### src/rtl/g_3rr_arb.sv
// Three-requester round-robin arbiter with registered one-hot grants and a combined busy line.
// Optional build macro G_3RR_ARB_PARK_EN keeps the last grant parked while idle.
module g_3rr_arb #(
   parameter int HOLD_MAX = 4
) (
   input  logic       CK,
   input  logic       RN,
   input  logic       CE,
   input  logic       RA,
   input  logic       RB,
   input  logic       RC,
   output logic       GA,
   output logic       GB,
   output logic       GC,
   output logic       Y,
   output logic [1:0] dbg_state
);

   // Handshake: RA/RB/RC are level requests sampled at CK when CE=1; a grant
   // stays asserted each cycle the requester owns the resource.
   localparam int CW = (HOLD_MAX < 1) ? 1 : $clog2(HOLD_MAX + 1);
   localparam logic [CW-1:0] HOLD_C = CW'(HOLD_MAX);
   localparam logic [CW-1:0] CNT_ONE = CW'(1);

   localparam logic [1:0] IDLE  = 2'd0;
   localparam logic [1:0] GNT_A = 2'd1;
   localparam logic [1:0] GNT_B = 2'd2;
   localparam logic [1:0] GNT_C = 2'd3;

   // LAST is held as an index: 0=A, 1=B, 2=C.
   logic [1:0]    state, state_n;
   logic [1:0]    last, last_n;
   logic [CW-1:0] cnt, cnt_n;
   logic [2:0]    g, g_n;
   logic          y_q;
   logic [2:0]    req;
   logic [1:0]    cur;
   logic [2:0]    others;
   logic [1:0]    pick_all;
   logic [1:0]    pick_oth;
   logic          parked;

   function automatic logic [2:0] idx2oh(input logic [1:0] i);
      case (i)
         2'd0:    idx2oh = 3'b001;
         2'd1:    idx2oh = 3'b010;
         2'd2:    idx2oh = 3'b100;
         default: idx2oh = 3'b000;
      endcase
   endfunction

   // First requester after 'after' in A->B->C->A order; only meaningful if |r.
   function automatic logic [1:0] rr_pick(input logic [2:0] r, input logic [1:0] after);
      logic [1:0] o0, o1, o2;
      case (after)
         2'd0:    begin o0 = 2'd1; o1 = 2'd2; o2 = 2'd0; end
         2'd1:    begin o0 = 2'd2; o1 = 2'd0; o2 = 2'd1; end
         default: begin o0 = 2'd0; o1 = 2'd1; o2 = 2'd2; end
      endcase
      if (r[o0])      rr_pick = o0;
      else if (r[o1]) rr_pick = o1;
      else            rr_pick = o2;
   endfunction

   assign req      = {RC, RB, RA};
   assign cur      = state - 2'd1;
   assign others   = req & ~idx2oh(cur);
   assign pick_all = rr_pick(req, last);
   assign pick_oth = rr_pick(others, cur);
   assign parked   = |g;

   always_comb begin
      state_n = state;
      last_n  = last;
      cnt_n   = cnt;
      if (state == IDLE) begin
`ifdef G_3RR_ARB_PARK_EN
         if (parked && req[last]) begin
            state_n = last + 2'd1;
            cnt_n   = CNT_ONE;
         end else if (|req) begin
            state_n = pick_all + 2'd1;
            last_n  = pick_all;
            cnt_n   = CNT_ONE;
         end
`else
         if (|req) begin
            state_n = pick_all + 2'd1;
            last_n  = pick_all;
            cnt_n   = CNT_ONE;
         end
`endif
      end else if (req[cur]) begin
         if (|others) begin
            if (HOLD_MAX != 0 && cnt == HOLD_C) begin
               state_n = pick_oth + 2'd1;
               last_n  = pick_oth;
               cnt_n   = CNT_ONE;
            end else if (HOLD_MAX != 0) begin
               cnt_n = cnt + CNT_ONE;
            end
         end else if (HOLD_MAX != 0 && cnt != HOLD_C) begin
            cnt_n = cnt + CNT_ONE;
         end
      end else if (|others) begin
         state_n = pick_oth + 2'd1;
         last_n  = pick_oth;
         cnt_n   = CNT_ONE;
      end else begin
         state_n = IDLE;
         cnt_n   = '0;
      end
   end

   always_comb begin
      g_n = 3'b000;
      if (state_n != IDLE) begin
         g_n = idx2oh(state_n - 2'd1);
      end else begin
`ifdef G_3RR_ARB_PARK_EN
         g_n = g;
`else
         g_n = 3'b000;
`endif
      end
   end

   always_ff @(posedge CK or negedge RN) begin
      if (!RN) begin
         state <= IDLE;
         last  <= 2'd2;
         cnt   <= '0;
         g     <= 3'b000;
         y_q   <= 1'b0;
      end else if (CE) begin
         state <= state_n;
         last  <= last_n;
         cnt   <= cnt_n;
         g     <= g_n;
         y_q   <= |g_n;
      end
   end

   assign GA        = g[0];
   assign GB        = g[1];
   assign GC        = g[2];
   assign Y         = y_q;
   assign dbg_state = state;

endmodule

### config.mk
export PLATFORM = ihp-sg13g2
export DESIGN_NAME = g_3rr_arb
export DESIGN_NICKNAME = d
export VERILOG_FILES = /design/src/rtl/g_3rr_arb.sv
export SDC_FILE = /design/constraint.sdc
export NUM_CORES = 1
export LEC_CHECK = 0
export BUFFER_PORTS_ARGS = -buffer_cell sg13g2_buf_2
export CORE_MARGIN = 30
export CORE_UTILIZATION = 40
export CTS_CLUSTER_DIAMETER = 200
export DETAILED_ROUTE_END_ITERATION = 8
export PLACE_DENSITY = 0.59
export SYNTH_ARGS = -nofsm -noshare
export SYNTH_HDL_FRONTEND = slang
export SYNTH_SLANG_ARGS = --single-unit
### constraint.sdc
create_clock -name CK -period 1 [get_ports CK]
set_input_delay 0.1 -clock CK [delete_from_list [all_inputs] [get_ports CK]]
set_output_delay 0.1 -clock CK [all_outputs]
set_load 0.005 [all_outputs]
Yosys cells after proc, flatten, opt, wreduce, memory -nomap -nowiden:

Cells that the tools add are included.

* register bits: 11
* input port bits: 6

* add/sub/neg operators: 5
* order comparisons: 5
* eq/ne operators: 10
* mux-type cells: 42
* bitwise operators: 2
* reduce and logical (&&, ||, !) cells: 11

Operators with widths (count)
* $mux 2: 16
* $pmux 2 s2: 6
* $mux 3: 7
* $pmux 3 s3: 2
* $lt 2x3->1 const B: 5
* $bmux 1 s2: 5
* $reduce_or 3->1: 3
* $logic_not 2->1: 4
* $eq 2x1->1 const B: 3
* $mux 1: 6
* $add 2x1->2 const B: 2
* $eq 2x2->1 const B: 2
* $ne 4x2->1 const B: 1
* $reduce_and 4->1: 1
* $reduce_bool 2->1: 2
* $sub 2x1->2 const B: 2
* $add 3x1->3 const B: 1
* $and 3x3->3: 1
* $eq 3x3->1 const B: 1
* $ne 3x2->1 const B: 1
* $ne 3x3->1 const B: 1
* $not 3->3: 1
* $reduce_and 3->1: 1
* $ne 2x1->1 const B: 1

Logic depth before layout (Yosys ltp):

Gate-level depths: netlist (run 1).

* depth after elaboration: 19
* depth in mapped cells: 7
* gate-level depth less buffers: 5

Least setup slack after synthesis (run 1):

Ideal clock, no wire load.

* path type: register to register
* start: register state[1], in the netlist dbg_state[1]
* end: register last[1]
* setup time: 122 ps
* arrival: 972 ps
* required time: 878 ps
* setup slack: -94 ps
* cell stages (with the launch flop): 6
* period minus slack after synthesis: 1094 ps
* path through: dfrbpq_1 -> mux2_1 -> mux2_2 -> a21oi_2 -> and4_1 -> mux2_1

* word-level cells in the longest chain between the ends: 13
* elaborated cells between the ends (all ways): 29
* those cells by class: 1 x add/sub; 4 x eq/ne; 17 x mux; 2 x bitwise; 5 x reduce/logical

Ends and longest elaborated chain
* start, declared: RTL line 31 `logic [1:0] state, state_n;`
* start signal, assigned: RTL line 136 `state <= state_n;`
* $sub 2x1->2: RTL line 66 `assign cur = state - 2'd1;`
* $eq 2x2->1, or another cell as far along: RTL line 44 `case (i)`
* $pmux 3 s3: RTL line 44
* $not 3->3: RTL line 67 `assign others = req & ~idx2oh(cur);`
* $and 3x3->3: RTL line 67
* $bmux 1 s2: RTL line 61 `else if (r[o1]) rr_pick = o1;`
* $mux 1 (implied by the code): RTL line 61
* $mux 2: RTL line 61
* $mux 2: RTL line 60 `if (r[o0]) rr_pick = o0;`
* $mux 2: RTL line 95 `if (HOLD_MAX != 0 && cnt == HOLD_C) begin`
* $mux 2: RTL line 94 `if (|others) begin`
* $mux 2: RTL line 93 `end else if (req[cur]) begin`
* $mux 2: RTL line 76 `if (state == IDLE) begin`
* end signal, assigned: RTL line 137 `last <= last_n;`
* end, declared: RTL line 32 `logic [1:0] last, last_n;`

Parallel ways exist; a longest one is shown, timed or not. The select of a mux whose other input is x is not followed.
A chain may end at the register's enable or synchronous reset.

Worst setup path after layout (run 1):

* start: register state[1], in the netlist dbg_state[1]
* end: register last[0]

The elaborated chain is that of the path after synthesis.

==> results of run 1 <==
-- flip-flops by register name, indices dropped and copies added (netlist names) --
| name | count |
|---|---|
| g | 3 |
| Y | 1 |
| cnt | 3 |
| dbg_state | 2 |
| last | 2 |
-- routing by layer --
| metal | routed length, um | share of wire | track usage | up-vias |
|---|---|---|---|---|
| Metal1 | - | - | - | 532 |
| Metal2 | 1938 | 0.51 | 0.08189 | 432 |
| Metal3 | 1681 | 0.44 | 0.05329 | 28 |
| Metal4 | 161 | 0.043 | 0 | 0 |
| Metal5 | 0 | 0 | 0 | - |
-- report_power, final --
part           switching (mW)  internal [mW]
registers              0.0784          0.773
clock network          0.0931         0.0630
logic                   0.394          0.418
-- cell families (layout without fill, tap and decap cells) --
| kind of cell | Yosys count | after routing | synth area share |
|---|---|---|---|
| flops | 11 | 11 | 0.3200 |
| simple gates | 56 | 56 | 0.3136 |
| buf+inv | 16 | 67 | 0.1164 |
| compound gates | 33 | 33 | 0.2058 |
| mux | 4 | 4 | 0.04418 |
-- cell type report --
class,count,share of cell area
Multi-Input combinational cell,93,0.4676
Inverter,8,0.02452
Sequential cell,11,0.2618
Clock buffer,3,0.01313
Clock inverter,1,0.002627
Timing Repair Buffer,55,0.2303
-- worst min-delay path by stage --
| stage | start | endpoint | slack, ns | cells after the start |
|---|---|---|---|---|
| 3_5_place_dp | RN | cnt[1]$_DFFE_PN0P_ | 0.29 | 1 |
| 4_1_cts | RN | cnt[1]$_DFFE_PN0P_ | 0.11 | 1 |
| 2_1_floorplan | CE | dbg_state[1]$_DFFE_PN0P_ | 0.17 | 1 |
| 5_1_grt | RN | cnt[2]$_DFFE_PN0P_ | 0.09 | 1 |
| 3_3_place_gp | g[2]$_DFFE_PN0P_ | g[2]$_DFFE_PN0P_ | 0.28 | 2 |
| 6_report | RN | cnt[1]$_DFFE_PN0P_ | 0.11 | 1 |
-- placed cells by master (no fill, tap or decap), drive strengths merged, types with 3 or more instances in the layout --
cell type	n
nand3b	3
buf	58
nor2b	7
nor2	9
a21oi	8
inv	9
mux2	4
dfrbpq	11
nand2	10
nand3	5
a221oi	5
a21o	4
nand2b	6
nor3	4
o21ai	16
-- what timing repair did --
item / in CTS / in global routing
endpoints found under the setup margin: 9 / 10
hold buffers: 0 / 0
pin swaps: 7 / 5
resized for setup: 1 / 10
setup buffers: 3 / 3
gates cloned: 0 / 0
-- synth_stat cells (all sizes together) --
cell type	count	area share
o21ai	16	0.086
dfrbpq	11	0.32
nand2	10	0.043
nor2	9	0.039
a21oi	8	0.046
buf	8	0.086
inv	8	0.030
nor2b	7	0.040
nand2b	6	0.036
a221oi	5	0.043
nand3	5	0.027
a21o	4	0.030
mux2	4	0.044
nor3	4	0.022
nand3b	3	0.023
and2	2	0.011
and3	2	0.015
nand4	2	0.013
nor4	2	0.019
or2	2	0.011
and4	1	0.0086
or3	1	0.0075
-- metrics by stage --
stage / TNS (ns) / util / worst slack, ns
after floorplan: -0.06423 / - / -0.03217
after global placement: -0.09001 / 0.4741 / -0.02668
after detailed placement: -0.2945 / 0.4741 / -0.07239
after CTS: -0.3907 / 0.4877 / -0.08215
after global routing: -1.117 / 0.5013 / -0.1663
final: -0.3799 / 0.5013 / -0.09695
==> results.yml, run 1 <==
status:
  status: "finished, violations left"
  violations: "setup timing"
sta:
  fmax_ghz: 0.9116
  worst_slack_ns: -0.09695
  rsz0062_at_grt: "true"
  setup_viol: 8
  finalClockSkew_ns: 0.003651
  finalCritPeriodShare: 1.097
  hold_viol: 0
  drv_fanout: 0
  worst_pin_slew_ns: 0.1883
  hold_ws_ns: 0.1131
  slew_headroom: 0.9249
  layout_min_cycle_time_ns: 1.097
  slew_viol_final: 0
die:
  rows: 17
  die_w_um: 124.9
  die_y_um: 124.9
  coreArea_um2: 4133
  die-area_um2: 15600
  tapCellCount: 0
  ios: 12
  floorplan.initialDensity: 0.4074
worst_setup_path:
  worstSetupEndpoint: "last[0]$_DFFE_PN0P_"
  worstSetupPathType: "reg -> reg"
  critPathMaxStageDelay_ns: 0.22
  cp_max_fo: 5
  rr_worst_depth: 5
  critPathLaunchType: "flop"
  cp.depth: 5
  worstReg2RegEnd: "last[0]$_DFFE_PN0P_"
  crit_chain: "mux2_1, mux2_2, a21oi_2, and4_1, mux2_1"
  slowest_stage: "dfrbpq_2"
  cp_common_cell: "mux2_1"
  critPathRequiredTime_ns: 1.06
  cp_top_family: "multiplexers"
  worstReg2RegStart: "dbg_state[1]$_DFFE_PN0P_"
  cp-end-kind: "flop"
  regToRegSetupSlack_ns: -0.1
  cp.arrival_ns: 1.15
  crit_buf_inv: 0
  crit_start: "dbg_state[1]$_DFFE_PN0P_"
clocking:
  cts.reportedPaths.clkPinSlew_ns: 0.07
  numCtsBuffers: 3
  root_buffer: "buf_2"
  clk-insertion-delay-late_ns: 0.17
  clock_sinks: 11
  cts.htree.levels: 1
  cts_tree: "done"
  clockBufferDepth: 2
grt:
  grt-ovfl-total: 0
  antenna_found_initial: 0
  first_global_vias: 995
  grt_usage: 0.03298
  grt_max_degree: 9
  grt_pass1_wl_mm: 5.904
routing:
  drc: 0
  routed_wl_mm: 3.781
  drtIter0Drc: 61
  ant_nets: 0
  wire_per_inst_um: 22.11
  vias_per_cell: 5.801
  num_vias: 992
  dr.pass1.iters: 4
job:
  cap_violations: 0
layout:
  area_growth_syn_to_layout_pct: 23.06
  drive_above_1_share: 0.2339
  multi_input_area_um2: 968.9
  num-fill-cells: 255
  final_cell_count_no_fill: 171
  finalInstanceArea_um2: 2072
  n_antenna_cell: 0
  seqCellArea_um2: 542.5
  finalNetCount: 178
pwr:
  p_total_mw: 1.819
  p_per_area_nw_per_um2: 877.9
  peakVddDrop_v: 0.005656
  p_leak_nw: 138.5
logic_synthesis:
  synth_seq_cells: 11
  synth_cell_types: 31
  syn-num-nets: 126
  seq_area_frac_synth: 0.3200
  syn_area_um2: 1684
  yosysWarnings: 1
  avgSynthCellArea_um2: 14.03
  synth_cells: 120
placed_design:
  dpl.cell_count: 162
  dpl_cell_area_um2: 1960
  dp_hpwl_mm: 2.992
  place.gp.congestion: 0.5026
  io_buffers: 11
worst_hold_path:
  min_path_type: "in -> async"
Power figures use the tool's default switching activity.
==> inputs of run 2 (changes only) <==
- CTS_CLUSTER_DIAMETER: 200 -> 80
- SKIP_LAST_GASP: unset -> 1
==> run 2 against run 1 <==
Non-clock buffer count unchanged. Sequential cell count unchanged. Highest routed layer unchanged. Largest cell class unchanged. Critical endpoint unchanged. The run still ends with setup timing unresolved. First-iteration DRC count unchanged. Clock power about the same. Combinational power about the same.
==> results.yml, run 2 (same netlist as run 1, synthesis figures left out) <==
layout:
  final_common_cell: "buf_1"
  num-fill-cells: 255
  mostFrequentLayoutCells: "buf_1 (31), buf_2 (24), o21ai_1 (16), nand2_1 (10)"
  final_cell_count_no_fill: 171
  multi_input_area_um2: 968.9
  n_antenna_cell: 0
  utilization: 0.5013
  area_growth_syn_to_layout_pct: 23.06
  top_regs: "cnt (3), g (3)"
  seqCellArea_um2: 542.5
  drive_above_1_share: 0.2339
  finalNetCount: 178
routing:
  wire_per_inst_um: 22.11
  ant_nets: 0
  drc: 0
  dr.pass1.iters: 4
  num_vias: 992
  drtIter0Drc: 61
  vias_per_cell: 5.801
  routed_wl_mm: 3.781
clocking:
  root_buffer: "buf_2"
  clock_sinks: 11
  cts.reportedPaths.clkPinSlew_ns: 0.07
  holdBufCountCts: 0
  clockBufferDepth: 2
  clk-insertion-delay-late_ns: 0.17
  cts_tree: "done"
  cts.htree.levels: 1
  numCtsBuffers: 3
worst_setup_path:
  crit_chain: "mux2_1, mux2_2, a21oi_2, and4_1, mux2_1"
  critPathLaunchType: "flop"
  crit_buf_inv: 0
  cp-end-kind: "flop"
  cp_top_family: "multiplexers"
  crit_start: "dbg_state[1]$_DFFE_PN0P_"
  cp_common_cell: "mux2_1"
  slowest_stage: "dfrbpq_2"
  critPathRequiredTime_ns: 1.06
  worstReg2RegStart: "dbg_state[1]$_DFFE_PN0P_"
  worstReg2RegEnd: "last[0]$_DFFE_PN0P_"
  worstSetupPathType: "reg -> reg"
  cp.arrival_ns: 1.15
  rr_worst_depth: 5
  cp_max_fo: 5
  regToRegSetupSlack_ns: -0.1
  critPathMaxStageDelay_ns: 0.22
worst_hold_path:
  min_path_type: "in -> async"
die:
  rows: 17
  die_w_um: 124.9
  tapCellCount: 0
  die_y_um: 124.9
  ios: 12
  die-area_um2: 15600
  floorplan.initialDensity: 0.4074
  coreArea_um2: 4133
placed_design:
  place.gp.congestion: 0.5026
  io_buffers: 11
  dp_hpwl_mm: 2.992
  dpl.cell_count: 162
  dp_worst_setup_slack_ns: -0.07239
sta:
  fmax_ghz: 0.9116
  finalClockSkew_ns: 0.003651
  worst_pin_slew_ns: 0.1883
  drv_fanout: 0
  hold_viol: 0
  slew_headroom: 0.9249
  worst_slack_ns: -0.09695
  layout_min_cycle_time_ns: 1.097
  finalCritPeriodShare: 1.097
  hold_ws_ns: 0.1131
  setup_viol: 8
  rsz0062_at_grt: "true"
  slew_viol_final: 0
pwr:
  p_leak_nw: 138.5
  peakVddDrop_v: 0.005656
  switching_share: 0.3106
  seqPwrFrac: 0.468
  p_int_mw: 1.254
  p_per_area_nw_per_um2: 877.9
  p_total_mw: 1.819
  p_clk_frac: 0.086
  pwr-share-comb: 0.446
  power_switching_mw: 0.5650
grt:
  grt_usage: 0.03298
  grt_max_degree: 9
  grt_pass1_wl_mm: 5.904
  first_global_vias: 995
  grt-ovfl-total: 0
  antenna_found_initial: 0
status:
  violations: "setup timing"
  status: "finished, violations left"
job:
  cap_violations: 0
run 2: cell counts in the layout (fill, tap and decap cells not counted):
Identical to the previous run, type by type.
run 2: stage by stage:
| stage | setup TNS [ns] | area, um2 |
|---|---|---|
| finish | -0.3799 | 2072 |
| global route | -1.117 | 2072 |
| CTS | -0.3907 | 2016 |
| detailed placement | -0.2945 | 1960 |
| global placement | -0.09001 | 1960 |
| floorplan | -0.06423 | 1686 |
run 2: worst max-delay path by stage:
stage,to,slack [ns],cells past startpoint
after floorplan,last[1]$_DFFE_PN1P_,-0.03,5
after global placement,dbg_state[1]$_DFFE_PN0P_,-0.03,5
after detailed placement,last[0]$_DFFE_PN0P_,-0.07,6
after CTS,last[0]$_DFFE_PN0P_,-0.08,5
after global routing,dbg_state[1]$_DFFE_PN0P_,-0.17,6
final,last[0]$_DFFE_PN0P_,-0.1,5
run 2: timing repair:
action,in CTS,in global routing
setup buffers,3,3
pin swaps,7,5
setup endpoints to repair,9,10
resized for setup,1,10
run 2: worst register-to-register path: cells and delay by family, from the launching register on:
kind               cells  stage delay, ns
AOI/OAI and AO/OA      1            0.07
and+or+nand+nor        1            0.20
muxes                  3            0.49
DFF                    1            0.22
run 2: final cells by class:
class                           instances  share of cell area
Timing Repair Buffer                   55              0.2303
Multi-Input combinational cell         93              0.4676
Inverter                                8             0.02452
Sequential cell                        11              0.2618
Clock inverter                          1            0.002627
Clock buffer                            3             0.01313
run 2: metal layers:
layer,GRT usage,up-vias,wire [um]
Metal4,0,0,161
Metal2,0.08189,432,1938
Metal3,0.05329,28,1681
Metal1,-,532,-
Metal5,0,-,0
run 2: power by group through the flow:
stage	registers [mW]	logic [mW]	clock network (mW)
after floorplan	0.838	0.529	0
after global placement	0.852	0.740	0
after detailed placement	0.862	0.747	0
after CTS	0.852	0.764	0.164
after global routing	0.866	0.894	0.184
final	0.851	0.812	0.156
